===== src/rtl/booth_seq_mult.sv =====
// Sequential signed Booth multiplier with a start/busy/done handshake; product is held until the next result.
// Radix-2 by default; define BOOTH_RADIX4_EN for modified-Booth radix-4 (half the iterations).
module booth_seq_mult #(
  parameter int WIDTH = 8
) (
  input  logic                 clk,
  input  logic                 rst,
  input  logic                 start,
  input  logic [WIDTH-1:0]     m,
  input  logic [WIDTH-1:0]     q,
  output logic                 busy,
  output logic                 done,
  output logic [2*WIDTH-1:0]   product
);

`ifdef BOOTH_RADIX4_EN
  localparam int SHIFT = 2;
`else
  localparam int SHIFT = 1;
`endif
  // Extra accumulator headroom absorbs +-M (or +-2M) with M = -2^(WIDTH-1).
  localparam int AW    = WIDTH + SHIFT;
  localparam int ITERS = WIDTH / SHIFT;
  localparam int CW    = $clog2(ITERS + 1);

  typedef enum logic {IDLE = 1'b0, CALC = 1'b1} state_t;

  state_t                  state_q, state_d;
  logic signed [AW-1:0]    m_q, m_d;
  logic signed [AW-1:0]    a_q, a_d;
  logic signed [AW-1:0]    addend, a_sum;
  logic [WIDTH-1:0]        q_q, q_d;
  logic                    qm1_q, qm1_d;
  logic [CW-1:0]           cnt_q, cnt_d;
  logic [2*WIDTH-1:0]      prod_q, prod_d;
  logic                    done_q, done_d;
  logic signed [AW+WIDTH:0] cat_s, sh_s;

`ifdef BOOTH_RADIX4_EN
  function automatic logic signed [AW-1:0] booth_addend(input logic signed [AW-1:0] mm,
                                                        input logic [2:0] trip);
    case (trip)
      3'b001, 3'b010: booth_addend = mm;
      3'b011:         booth_addend = mm <<< 1;
      3'b100:         booth_addend = -(mm <<< 1);
      3'b101, 3'b110: booth_addend = -mm;
      default:        booth_addend = '0;
    endcase
  endfunction
`else
  function automatic logic signed [AW-1:0] booth_addend(input logic signed [AW-1:0] mm,
                                                        input logic [1:0] pair);
    case (pair)
      2'b01:   booth_addend = mm;
      2'b10:   booth_addend = -mm;
      default: booth_addend = '0;
    endcase
  endfunction
`endif

  always_comb begin
    state_d = state_q;
    m_d     = m_q;
    a_d     = a_q;
    q_d     = q_q;
    qm1_d   = qm1_q;
    cnt_d   = cnt_q;
    prod_d  = prod_q;
    done_d  = 1'b0;

`ifdef BOOTH_RADIX4_EN
    addend = booth_addend(m_q, {q_q[1:0], qm1_q});
`else
    addend = booth_addend(m_q, {q_q[0], qm1_q});
`endif
    a_sum = a_q + addend;
    // One combined arithmetic shift moves {A,Q,q_-1} together.
    cat_s = {a_sum, q_q, qm1_q};
    sh_s  = cat_s >>> SHIFT;

    case (state_q)
      IDLE: begin
        if (start) begin
          m_d     = {{SHIFT{m[WIDTH-1]}}, m};
          a_d     = '0;
          q_d     = q;
          qm1_d   = 1'b0;
          cnt_d   = CW'(ITERS);
          state_d = CALC;
        end
      end
      CALC: begin
        if (cnt_q != '0) begin
          a_d   = sh_s[AW+WIDTH:WIDTH+1];
          q_d   = sh_s[WIDTH:1];
          qm1_d = sh_s[0];
          cnt_d = cnt_q - CW'(1);
        end else begin
          prod_d  = {a_q[WIDTH-1:0], q_q};
          done_d  = 1'b1;
          state_d = IDLE;
        end
      end
      default: state_d = IDLE;
    endcase
  end

  always_ff @(posedge clk or posedge rst) begin
    if (rst) begin
      state_q <= IDLE;
      m_q     <= '0;
      a_q     <= '0;
      q_q     <= '0;
      qm1_q   <= 1'b0;
      cnt_q   <= '0;
      prod_q  <= '0;
      done_q  <= 1'b0;
    end else begin
      state_q <= state_d;
      m_q     <= m_d;
      a_q     <= a_d;
      q_q     <= q_d;
      qm1_q   <= qm1_d;
      cnt_q   <= cnt_d;
      prod_q  <= prod_d;
      done_q  <= done_d;
    end
  end

  assign busy    = (state_q == CALC);
  assign done    = done_q;
  assign product = prod_q;

endmodule


===== config.mk =====
export PLATFORM = ihp-sg13g2
export DESIGN_NAME = booth_seq_mult
export DESIGN_NICKNAME = d
export VERILOG_FILES = /design/src/rtl/booth_seq_mult.sv
export SDC_FILE = /design/constraint.sdc
export NUM_CORES = 1
export LEC_CHECK = 0
export BUFFER_PORTS_ARGS = -buffer_cell sg13g2_buf_2
export CAP_MARGIN = 15
export CORE_ASPECT_RATIO = 1.25
export CORE_MARGIN = 20
export CORE_UTILIZATION = 51
export DETAILED_ROUTE_END_ITERATION = 12
export GPL_ROUTABILITY_DRIVEN = 0
export GPL_TIMING_DRIVEN = 0
export HOLD_SLACK_MARGIN = 0.03
export PLACE_DENSITY = 0.78
export SLEW_MARGIN = 20
export SYNTH_ARGS = -nofsm -noshare
export SYNTH_HDL_FRONTEND = slang
export SYNTH_SLANG_ARGS = --single-unit

===== constraint.sdc =====
create_clock -name clk -period 1.85 [get_ports clk]
set_input_delay 0.37 -clock clk [delete_from_list [all_inputs] [get_ports clk]]
set_output_delay 0.37 -clock clk [all_outputs]
set_load 0.005 [all_outputs]

==> results_dict.tcl, run 1 <==
set metrics [dict create \
    fmax_mhz 572 \
    placedCellCount 333 \
    maxSlewViolCount 0 \
    floorplan.initialDensity 0.535 \
    avgViaCountPerCell 6.36 \
    vdd.ir_drop.worst_uv 6060 \
    cp_slowest_cell "sg13g2_dfrbpq_2" \
    syn-instance-count 278 \
    worst-r2r-setup-slack_ps 100 \
    r2r_cells 13 \
    layout.cells.most_common "sg13g2_dfrbpq_1" \
    critical_path.max_fanout 8 \
    cp-start-kind "flip-flop" \
    final_antenna_net_count 0 \
    syn_area_per_cell_um2 16.6 \
    p_per_area_mw_per_mm2 873 \
    tap_cells 0 \
    finalPower_w 0.00463 \
    hp-class "flip-flop to flip-flop" \
    final_layout_size_suffix_gt1_frac 0.162 \
    timing.hold.worst_path_depth 2 \
    pin_slew_with_the_least_headroom_to_its_limit_ps 343 \
    syn_std_cell_area_mm2 0.00461 \
    globalRoute.totalOverflow 0 \
    critical_path_depth 13 \
    antenna_violations_before_repair 0 \
    drt-initial-drc-count 178 \
    first_global_vias 2161 \
    yosys_warnings 1 \
    dp_hpwl_um 6870 \
    grt_first_pass_wirelength_um 14000 \
    hold_path_end "product[7]" \
    fin_nets 372 \
    routedWlPerCell_um 25.7 \
    wp_data_arrival_ps 1860 \
    layout.core_utilization 0.614 \
    design.die.area_mm2 0.0183 \
    buffer_ports.inserted 36 \
    cts.path.max_buffers 2 \
    yosys_register_bits 47 \
    routed_wl_um 9040 \
    cts_made_buffers 9 \
    syn2layout_area_growth_pct 14.9 \
    htree_levels 3 \
    finalWorstSetupSlack_ps 101 \
    die_h_um 146 \
    layout_worst_path_cycle_share 0.945 \
    r2r_start "m_q[1]" \
    ys_seq_area_frac 0.499 \
    r2r-end "a_q[6]" \
    timing.hold.worst.start "product[7]" \
    fin_worst_skew_ps 3.92 \
    clkLatencyLatePin_ps 230 \
    rows 27 \
    critical_path_cell_sequence "buf_8, buf_2, or3_1, buf_1, xor2_1, a221oi_1, inv_1, o21ai_1, a221oi_1, buf_2, o21ai_1, a21o_1, nand3_1" \
    global_route.usage.total 0.0686 \
    core_area_mm2 0.00862 \
    grt_setup_unrepaired "yes" \
    routed-via-count 2237 \
    setup_violations 0 \
    timing.critical_path.slowest_cell_delay_ps 200 \
    drv_fanout 0 \
    holdBufCountCts 0 \
    final.min_clock_period_ps 1750 \
    antenna_cells 0 \
    outcome "finished, final reports clean" \
    yosysUniqueCellTypes 28 \
    timing_worst_setup_path_type "flip-flop to flip-flop" \
    fin_cells 352 \
    max_cap_violations 0 \
    layout_common_cells "sg13g2_dfrbpq_1 (45), sg13g2_buf_2 (39), sg13g2_o21ai_1 (37)" \
    grt_max_degree 9 \
    setup.worst_path.end_class "flip-flop" \
    family_with_the_most_delay_on_the_worst_path "compound AO/OA/AOI/OAI gates" \
    critPathBufInv 5 \
    cts.sinks 47 \
    route.detailed.drc 0 \
    clkTransAtPathRegs_ps 50 \
    synth_fp_nets 297 \
    final_hold_viol_count 0 \
    worst_endpoint_required_time_ps 1960 \
    die_width_um 125 \
    drt_pass1_iterations 4 \
    dpl_worst_slack_ps -192 \
    tritoncts "built" \
    leakagePower_nw 237 \
    worst_slew_margin_rel 0.863 \
    top_level_ports 37 \
    root_buffer "sg13g2_buf_4" \
]
## state kept, by name, indices dropped and copies added, names as in the netlist
| name | cells |
|---|---|
| cnt_q | 4 |
| busy | 1 |
| done | 1 |
| product | 16 |
| q_q | 8 |
| qm1_q | 1 |
| m_q | 8 |
| a_q | 8 |
## synth_stat cells
library cell,n,share of area
sg13g2_o21ai_1,37,0.073
sg13g2_xor2_1,5,0.016
sg13g2_inv_4,1,0.0024
sg13g2_nand4_1,3,0.0071
sg13g2_dfrbpq_1,47,0.50
sg13g2_or3_1,1,0.0028
sg13g2_a221oi_1,5,0.016
sg13g2_nor2b_2,2,0.0055
sg13g2_buf_1,10,0.016
sg13g2_xnor2_1,9,0.028
sg13g2_a21o_1,3,0.0083
sg13g2_and2_1,10,0.020
sg13g2_nor2b_1,11,0.022
sg13g2_nand3b_1,3,0.0083
sg13g2_nor2_1,15,0.024
sg13g2_nand2b_1,9,0.018
sg13g2_inv_1,14,0.017
sg13g2_buf_8,2,0.010
sg13g2_a21oi_1,17,0.033
sg13g2_or4_1,1,0.0031
sg13g2_nor4_1,2,0.0047
sg13g2_nand3_1,11,0.022
sg13g2_and3_1,2,0.0055
sg13g2_mux2_1,17,0.067
sg13g2_a22oi_1,6,0.014
sg13g2_nor3_1,7,0.014
sg13g2_nand2_1,27,0.042
sg13g2_and4_1,1,0.0031
## layout make-up
class,count,area (um2)
buffer,12,120
fill,451,3320
timing repair buffer,64,543
inverter,15,87.1
clock inverter,1,5.44
multi-input combinational,204,2110
sequential,47,2310
clock buffer,9,131
## cell families (layout without fill, tap and decap cells)
group                     after synthesis  in the layout  synth area share
AOI/OAI and AO/OA                      68             68             0.144
xor gates and xnor gates               14             14            0.0441
and+or+nand+nor                       105            105             0.201
muxes                                  17             17            0.0669
buffers and inverters                  27            101            0.0448
DFF                                    47             47             0.499
## where the power goes
group,internal (W),switching [W]
clock network,0.000181,0.000218
registers,0.00204,0.000240
logic,0.000912,0.00104
## tightest hold or removal path: stages, from the launching register on
cell,delay (ps)
sg13g2_dfrbpq_1,190
sg13g2_nand2_1,40
sg13g2_o21ai_1,40
## per-stage QoR
stage	TNS [ps]	instance area, um2	hold slack, ps
4_1_cts	0	5240	286
3_3_place_gp	-66.9	4940	272
2_1_floorplan	0	4610	270
3_5_place_dp	-456	5080	280
6_report	0	5300	295
5_1_grt	-23.9	5300	275
## timing repair
item                                    4_1_cts  5_1_grt
pin swaps                                     4        9
resized for setup                             0        7
endpoints found under the setup margin        3        9
hold endpoints to repair                      0        0
setup buffers                                 3        7
## routing by layer
metal   wire length, um  track usage  up-vias
Metal1                -            -     1149
Metal2             4830        0.190     1004
Metal3             3550       0.0965       79
Metal4              588            0        5
Metal5               69            0        -
## worst max path at each step
stage	start	slack, ps	end
after floorplan	q_q[0]	230	a_q[7]
final	m_q[1]	100	a_q[6]
after global placement	qm1_q	-50	a_q[7]
after global routing	m_q[1]	-20	a_q[6]
after detailed placement	m_q[1]	-190	a_q[6]
after CTS	m_q[1]	9	a_q[7]
Power figures use the tool's default switching activity.
==> inputs of run 2 (changes only) <==
--- a/config.mk
+++ b/config.mk
@@ -5,6 +5,7 @@
 export SDC_FILE = /design/constraint.sdc
 export NUM_CORES = 1
 export LEC_CHECK = 0
+export ABC_AREA = 1
 export BUFFER_PORTS_ARGS = -buffer_cell sg13g2_buf_2
 export CAP_MARGIN = 15
 export CORE_ASPECT_RATIO = 1.25
@@ -14,7 +15,7 @@
 export GPL_ROUTABILITY_DRIVEN = 0
 export GPL_TIMING_DRIVEN = 0
 export HOLD_SLACK_MARGIN = 0.03
-export PLACE_DENSITY = 0.78
+export PLACE_DENSITY = 0.79
 export SLEW_MARGIN = 20
 export SYNTH_ARGS = -nofsm -noshare
 export SYNTH_HDL_FRONTEND = slang
==> results_dict.tcl, run 2 <==
set metrics [dict create \
    placed_cell_area_mm2 0.00470 \
    clkLatencyLatePin_ps 230 \
    htree_levels 3 \
    final_hold_viol_count 0 \
    setup.worst_path.end_class "flip-flop" \
    final.min_clock_period_ps 1690 \
    global_route.usage.total 0.0659 \
    routed-via-count 1951 \
    buffer_count_from_post_cts_setup_fixing 0 \
    syn-instance-count 272 \
    drv_fanout 0 \
    fin_nets 356 \
    timing.hold.worst_path_depth 2 \
    avgViaCountPerCell 5.81 \
    largest_register_ff_count 16 \
    post-synth-top-count-cell "sg13g2_o21ai_1" \
    syn2layout_area_growth_pct 14.2 \
    first_global_vias 2004 \
    holdBufCountCts 0 \
    routed_wl_um 7680 \
    area_of_all_sequential_standard_cells_mm2 0.00230 \
    wp_data_arrival_ps 1800 \
    area_taken_by_multi_input_logic_gates_mm2 0.00170 \
    max_cap_violations 0 \
    die_h_um 142 \
    synth_fp_nets 291 \
    globalRoute.totalOverflow 0 \
    layout.cells.most_common "sg13g2_o21ai_1" \
    yosys_warnings 1 \
    final_layout_size_suffix_gt1_frac 0.214 \
    p_per_area_mw_per_mm2 867 \
    layout_worst_path_cycle_share 0.913 \
    cts_made_buffers 9 \
    setup_violations 0 \
    tritoncts "built" \
    fin_hold_ws_ps 290 \
    worst_slew_margin_rel 0.902 \
    buffer_ports.inserted 36 \
    floorplan.initialDensity 0.532 \
    post-synth-top-area-fraction 0.543 \
    timing_worst_setup_path_type "flip-flop to flip-flop" \
    timing.critical_path.slowest_cell_delay_ps 270 \
    drt-initial-drc-count 81 \
    core_area_mm2 0.00797 \
    hp-class "flip-flop to flip-flop" \
    critical_path_cell_sequence "inv_4, nand2_2, nand2_2, buf_4, buf_2, nand3_1, nor2b_1, nand2_2, nand2_2, nand2_2, nand2_2, nand2_2, nand2_2, nand2_2, nand2_2, nand2_2, nand2_2, nand2_2, nand2_2, nand2_2" \
    placedCellCount 326 \
    rows 26 \
    tap_cells 0 \
    dp_hpwl_um 6060 \
    finalWorstSetupSlack_ps 161 \
    clkTransAtPathRegs_ps 50 \
    antenna_violations_before_repair 0 \
    final_antenna_net_count 0 \
    worst_endpoint_required_time_ps 1960 \
    r2r_cells 20 \
    cp_slowest_cell "sg13g2_dfrbpq_1" \
    critical-path-top-cell-by-count "sg13g2_nand2_2" \
    top_cells_by_area_synth "sg13g2_dfrbpq_1 (54%), sg13g2_o21ai_1 (10%), sg13g2_nand2_1 (8.0%)" \
    layout_common_cells "sg13g2_o21ai_1 (48), sg13g2_dfrbpq_1 (47), sg13g2_nand2_1 (46)" \
    maxSlewViolCount 0 \
    syn_area_per_cell_um2 15.6 \
    syn_std_cell_area_mm2 0.00424 \
    finalInstanceArea_mm2 0.00484 \
    critical_path.max_fanout 8 \
    ys_seq_area_frac 0.543 \
    design.die.area_mm2 0.0173 \
    fin_worst_skew_ps 6.93 \
    root_buffer "sg13g2_buf_4" \
    dpl_worst_slack_ps 94.7 \
    postCtsResizedCells 0 \
    grt_setup_unrepaired "no" \
    cp-start-kind "flip-flop" \
    tns_ps 0 \
    fin_cells 336 \
    yosys.area.top_type "sg13g2_dfrbpq_1" \
    vdd.ir_drop.worst_uv 10200 \
    route.detailed.drc 0 \
    top_level_ports 37 \
    cts.sinks 47 \
    yosysUniqueCellTypes 20 \
    synth_ff_type "sg13g2_dfrbpq_1" \
    antenna_cells 0 \
    routedWlPerCell_um 22.9 \
    drt_pass1_iterations 4 \
    grt_max_degree 9 \
    fmax_mhz 592 \
    pin_slew_with_the_least_headroom_to_its_limit_ps 246 \
    outcome "finished, final reports clean" \
    most_frequent_cells_after_synthesis "sg13g2_o21ai_1 (48), sg13g2_dfrbpq_1 (47), sg13g2_nand2_1 (47), sg13g2_inv_1 (29), sg13g2_a21oi_1 (22)" \
    yosys_register_bits 47 \
    die_width_um 122 \
    fillCellCount 429 \
    grt_first_pass_wirelength_um 12400 \
    cts.path.max_buffers 2 \
    leakagePower_nw 221 \
]
[run 2: cell count changes in the layout (fill, tap and decap cells not counted), sizes merged, moves of 10 or more]
| cell | change |
|---|---|
| mux2 | -12 |
| inv | +17 |
| and2 | -10 |
| nand2 | +38 |
| o21ai | +11 |
| buf | -14 |
[run 2: kinds of logic after synthesis]
family,count (synthesis),synth area share
compound gates,72,0.155
mux,5,0.0214
buf+inv,40,0.0586
xor+xnor,7,0.0240
flops,47,0.543
simple gates,101,0.198
[run 2: final cells by class]
cell class	instances	share of cell area
clock buffer	9	0.0270
buffer	8	0.0135
sequential	47	0.475
timing repair buffer	54	0.0948
multi-input combinational	185	0.350
clock inverter	1	0.00112
inverter	32	0.0378
[run 2: per-stage QoR]
step	power [W]	utilization
final	0.00420	0.607
after global routing	0.00448	0.607
after CTS	0.00421	0.606
after detailed placement	0.00381	0.589
after global placement	0.00369	0.573
after floorplan	0.00331	-
[run 2: power breakdown]
part / switching, W / internal, W
combinational: 0.000954 / 0.000618
sequential: 0.000179 / 0.00206
clock: 0.000211 / 0.000180
total: 0.00134 / 0.00286
[run 2: path summary, 6_finish.rpt]
| check | to | from | slack, ps |
|---|---|---|---|
| max | a_q[7] | qm1_q | 160 |
| min | product[11] | product[11] | 290 |
| max reg2reg | a_q[7] | qm1_q | 160 |
| min reg2reg | product[11] | product[11] | 290 |
| max in group asynchronous | m_q[1] | rst | 1000 |
| min in group asynchronous | qm1_q | rst | 530 |
[run 2: metal layers]
metal,wire length (um),up-vias,global-route usage
Metal2,4190,856,0.183
Metal4,412,0,0
Metal5,0,-,0
Metal1,-,1052,-
Metal3,3080,43,0.0913
[run 2: critical path: cells and delay by family (launching register included)]
kind	cells	cell delay, ps
and+or+nand+nor	17	1020
buffers and inverters	3	280
DFF	1	270
==> inputs of run 3 (changes only) <==
==> constraint.sdc (replaced) <==
create_clock -name clk -period 1.65 [get_ports clk]
set_input_delay 0.33 -clock clk [delete_from_list [all_inputs] [get_ports clk]]
set_output_delay 0.33 -clock clk [all_outputs]
set_load 0.005 [all_outputs]
==> results_dict.tcl, run 3 (synthesis results as in run 2) <==
set metrics [dict create \
    tap_cells 0 \
    fin_cells 349 \
    routed-via-count 2035 \
    routed_wl_um 8020 \
    max_cap_violations 0 \
    final.min_clock_period_ps 1590 \
    setup.worst_path.end_class "flip-flop" \
    antenna_cells 0 \
    die_width_um 122 \
    critical_path_cell_sequence "inv_2, nand2_2, nand2_2, buf_2, nand3_1, o21ai_1, nand2_2, nand2_2, nand2_2, nand2_2, nand2_2, nand2_2, nand2_2, nand2_2, nand2_2, nand2_2, nand2_2, nand2_2, nand2_2, nand2_2, nand2_2" \
    hold_path_end "m_q[3]" \
    die_h_um 142 \
    placed_cell_area_mm2 0.00470 \
    critical_path.max_fanout 3 \
    area_taken_by_multi_input_logic_gates_mm2 0.00172 \
    pin_slew_with_the_least_headroom_to_its_limit_ps 243 \
    global_route.usage.total 0.0657 \
    htree_levels 3 \
    syn2layout_area_growth_pct 17.7 \
    critical-path-top-cell-by-count "sg13g2_nand2_2" \
    finalPower_w 0.00489 \
    clkTransAtPathRegs_ps 50 \
    cts_made_buffers 9 \
    layout_common_cells "sg13g2_o21ai_1 (48), sg13g2_nand2_1 (45), sg13g2_dfrbpq_1 (44)" \
    root_buffer "sg13g2_buf_4" \
    tritoncts "built" \
    first_global_vias 2005 \
    placedCellCount 326 \
    worst_slew_margin_rel 0.903 \
    timing.critical_path.slowest_cell_delay_ps 210 \
    p_per_area_mw_per_mm2 979 \
    cp-start-kind "flip-flop" \
    final_layout_size_suffix_gt1_frac 0.244 \
    critPathBufInv 2 \
    setup_violations 0 \
    timing.hold.worst.start "m[3]" \
    fin_nets 369 \
    hp-class "input pin to flip-flop" \
    drt_pass1_iterations 4 \
    r2r_start "q_q[0]" \
    fmax_mhz 629 \
    outcome "finished, final reports clean" \
    r2r_cells 21 \
    floorplan.initialDensity 0.532 \
    cp_slowest_cell "sg13g2_dfrbpq_2" \
    wp_data_arrival_ps 1700 \
    routedWlPerCell_um 23.0 \
    final_hold_viol_count 0 \
    route.detailed.drc 0 \
    maxSlewViolCount 0 \
    family_with_the_most_delay_on_the_worst_path "simple AND/OR/NAND/NOR gates" \
    area_of_all_sequential_standard_cells_mm2 0.00231 \
    fillCellCount 428 \
    rows 26 \
    worst_endpoint_required_time_ps 1760 \
    vdd.ir_drop.worst_uv 6460 \
    dp_hpwl_um 6060 \
    leakagePower_nw 213 \
    design.die.area_mm2 0.0173 \
    grt_first_pass_wirelength_um 12400 \
    finalInstanceArea_mm2 0.00499 \
    worst-r2r-setup-slack_ps 60 \
    buffer_ports.inserted 36 \
    grt_max_degree 9 \
    r2r-end "a_q[7]" \
    antenna_violations_before_repair 0 \
    timing.hold.worst_path_depth 3 \
    largest_register_ff_count 16 \
    cts.path.max_buffers 2 \
    layout_worst_path_cycle_share 0.963 \
    drt-initial-drc-count 58 \
    avgViaCountPerCell 5.83 \
    drv_fanout 0 \
    fin_worst_skew_ps 6.89 \
    cts.sinks 47 \
    layout.cells.most_common "sg13g2_o21ai_1" \
    core_area_mm2 0.00797 \
    top_level_ports 37 \
    clkLatencyLatePin_ps 230 \
    globalRoute.totalOverflow 0 \
    timing_worst_setup_path_type "flip-flop to flip-flop" \
    final_antenna_net_count 0 \
]
[run 3: cell types whose count changed in the layout (fill, tap and decap cells not counted), moves of 3 or more]
cell,previous run,this run
sg13g2_buf_1,24,33
sg13g2_buf_2,37,40
sg13g2_dfrbpq_1,47,44
sg13g2_dfrbpq_2,0,3
sg13g2_nor2b_1,6,3
sg13g2_nor2b_2,0,3
[run 3: area by class of cell]
class                      count  share of cell area
clock buffer                   9              0.0262
sequential                    47               0.462
buffer                         8              0.0131
multi-input combinational    185               0.345
inverter                      32              0.0367
clock inverter                 1             0.00109
timing repair buffer          67               0.115
[run 3: routing by layer]
| metal | vias up | track usage | wire length [um] |
|---|---|---|---|
| Metal5 | - | 0 | 0 |
| Metal4 | 0 | 0 | 431 |
| Metal3 | 61 | 0.0913 | 3170 |
| Metal2 | 899 | 0.182 | 4420 |
| Metal1 | 1075 | - | - |
[run 3: worst max path at each step]
stage                 from      to  slack (ps)  cells past startpoint
floorplan            qm1_q  a_q[7]         200                     19
global placement       rst  m_q[3]         -80                      2
detailed placement   qm1_q  a_q[7]        -110                     22
CTS                   busy  q_q[3]           4                     10
global route        q_q[0]  a_q[7]         -50                     21
finish              q_q[0]  a_q[7]          60                     21
[run 3: timing repair]
| item | 4_1_cts | 5_1_grt |
|---|---|---|
| endpoints found under the setup margin | 14 | 16 |
| setup buffers | 0 | 13 |
| hold buffers | 0 | 0 |
| pin swaps | 0 | 4 |
| resized for setup | 4 | 13 |
[run 3: metrics by stage]
step                utilization  hold slack [ps]  setup TNS (ps)  worst slack [ps]
floorplan                     -              268               0               197
global placement          0.573              277           -3400             -80.8
detailed placement        0.589              280            -821              -105
CTS                       0.608              273               0              3.79
global route              0.626              268           -52.5             -52.5
finish                    0.626              287               0              60.4
[run 3: power by group]
group | switching, W | internal (W)
Sequential | 0.000198 | 0.00231
Combinational | 0.00114 | 0.000798
Clock | 0.000234 | 0.000202
Total | 0.00157 | 0.00331
[run 3: worst reg2reg max path: cells and delay by family, from the launching register on]
family / cells / stage delay [ps]
AOI/OAI and AO/OA: 1 / 200
buffers and inverters: 2 / 130
DFF: 1 / 210
and+or+nand+nor: 18 / 940
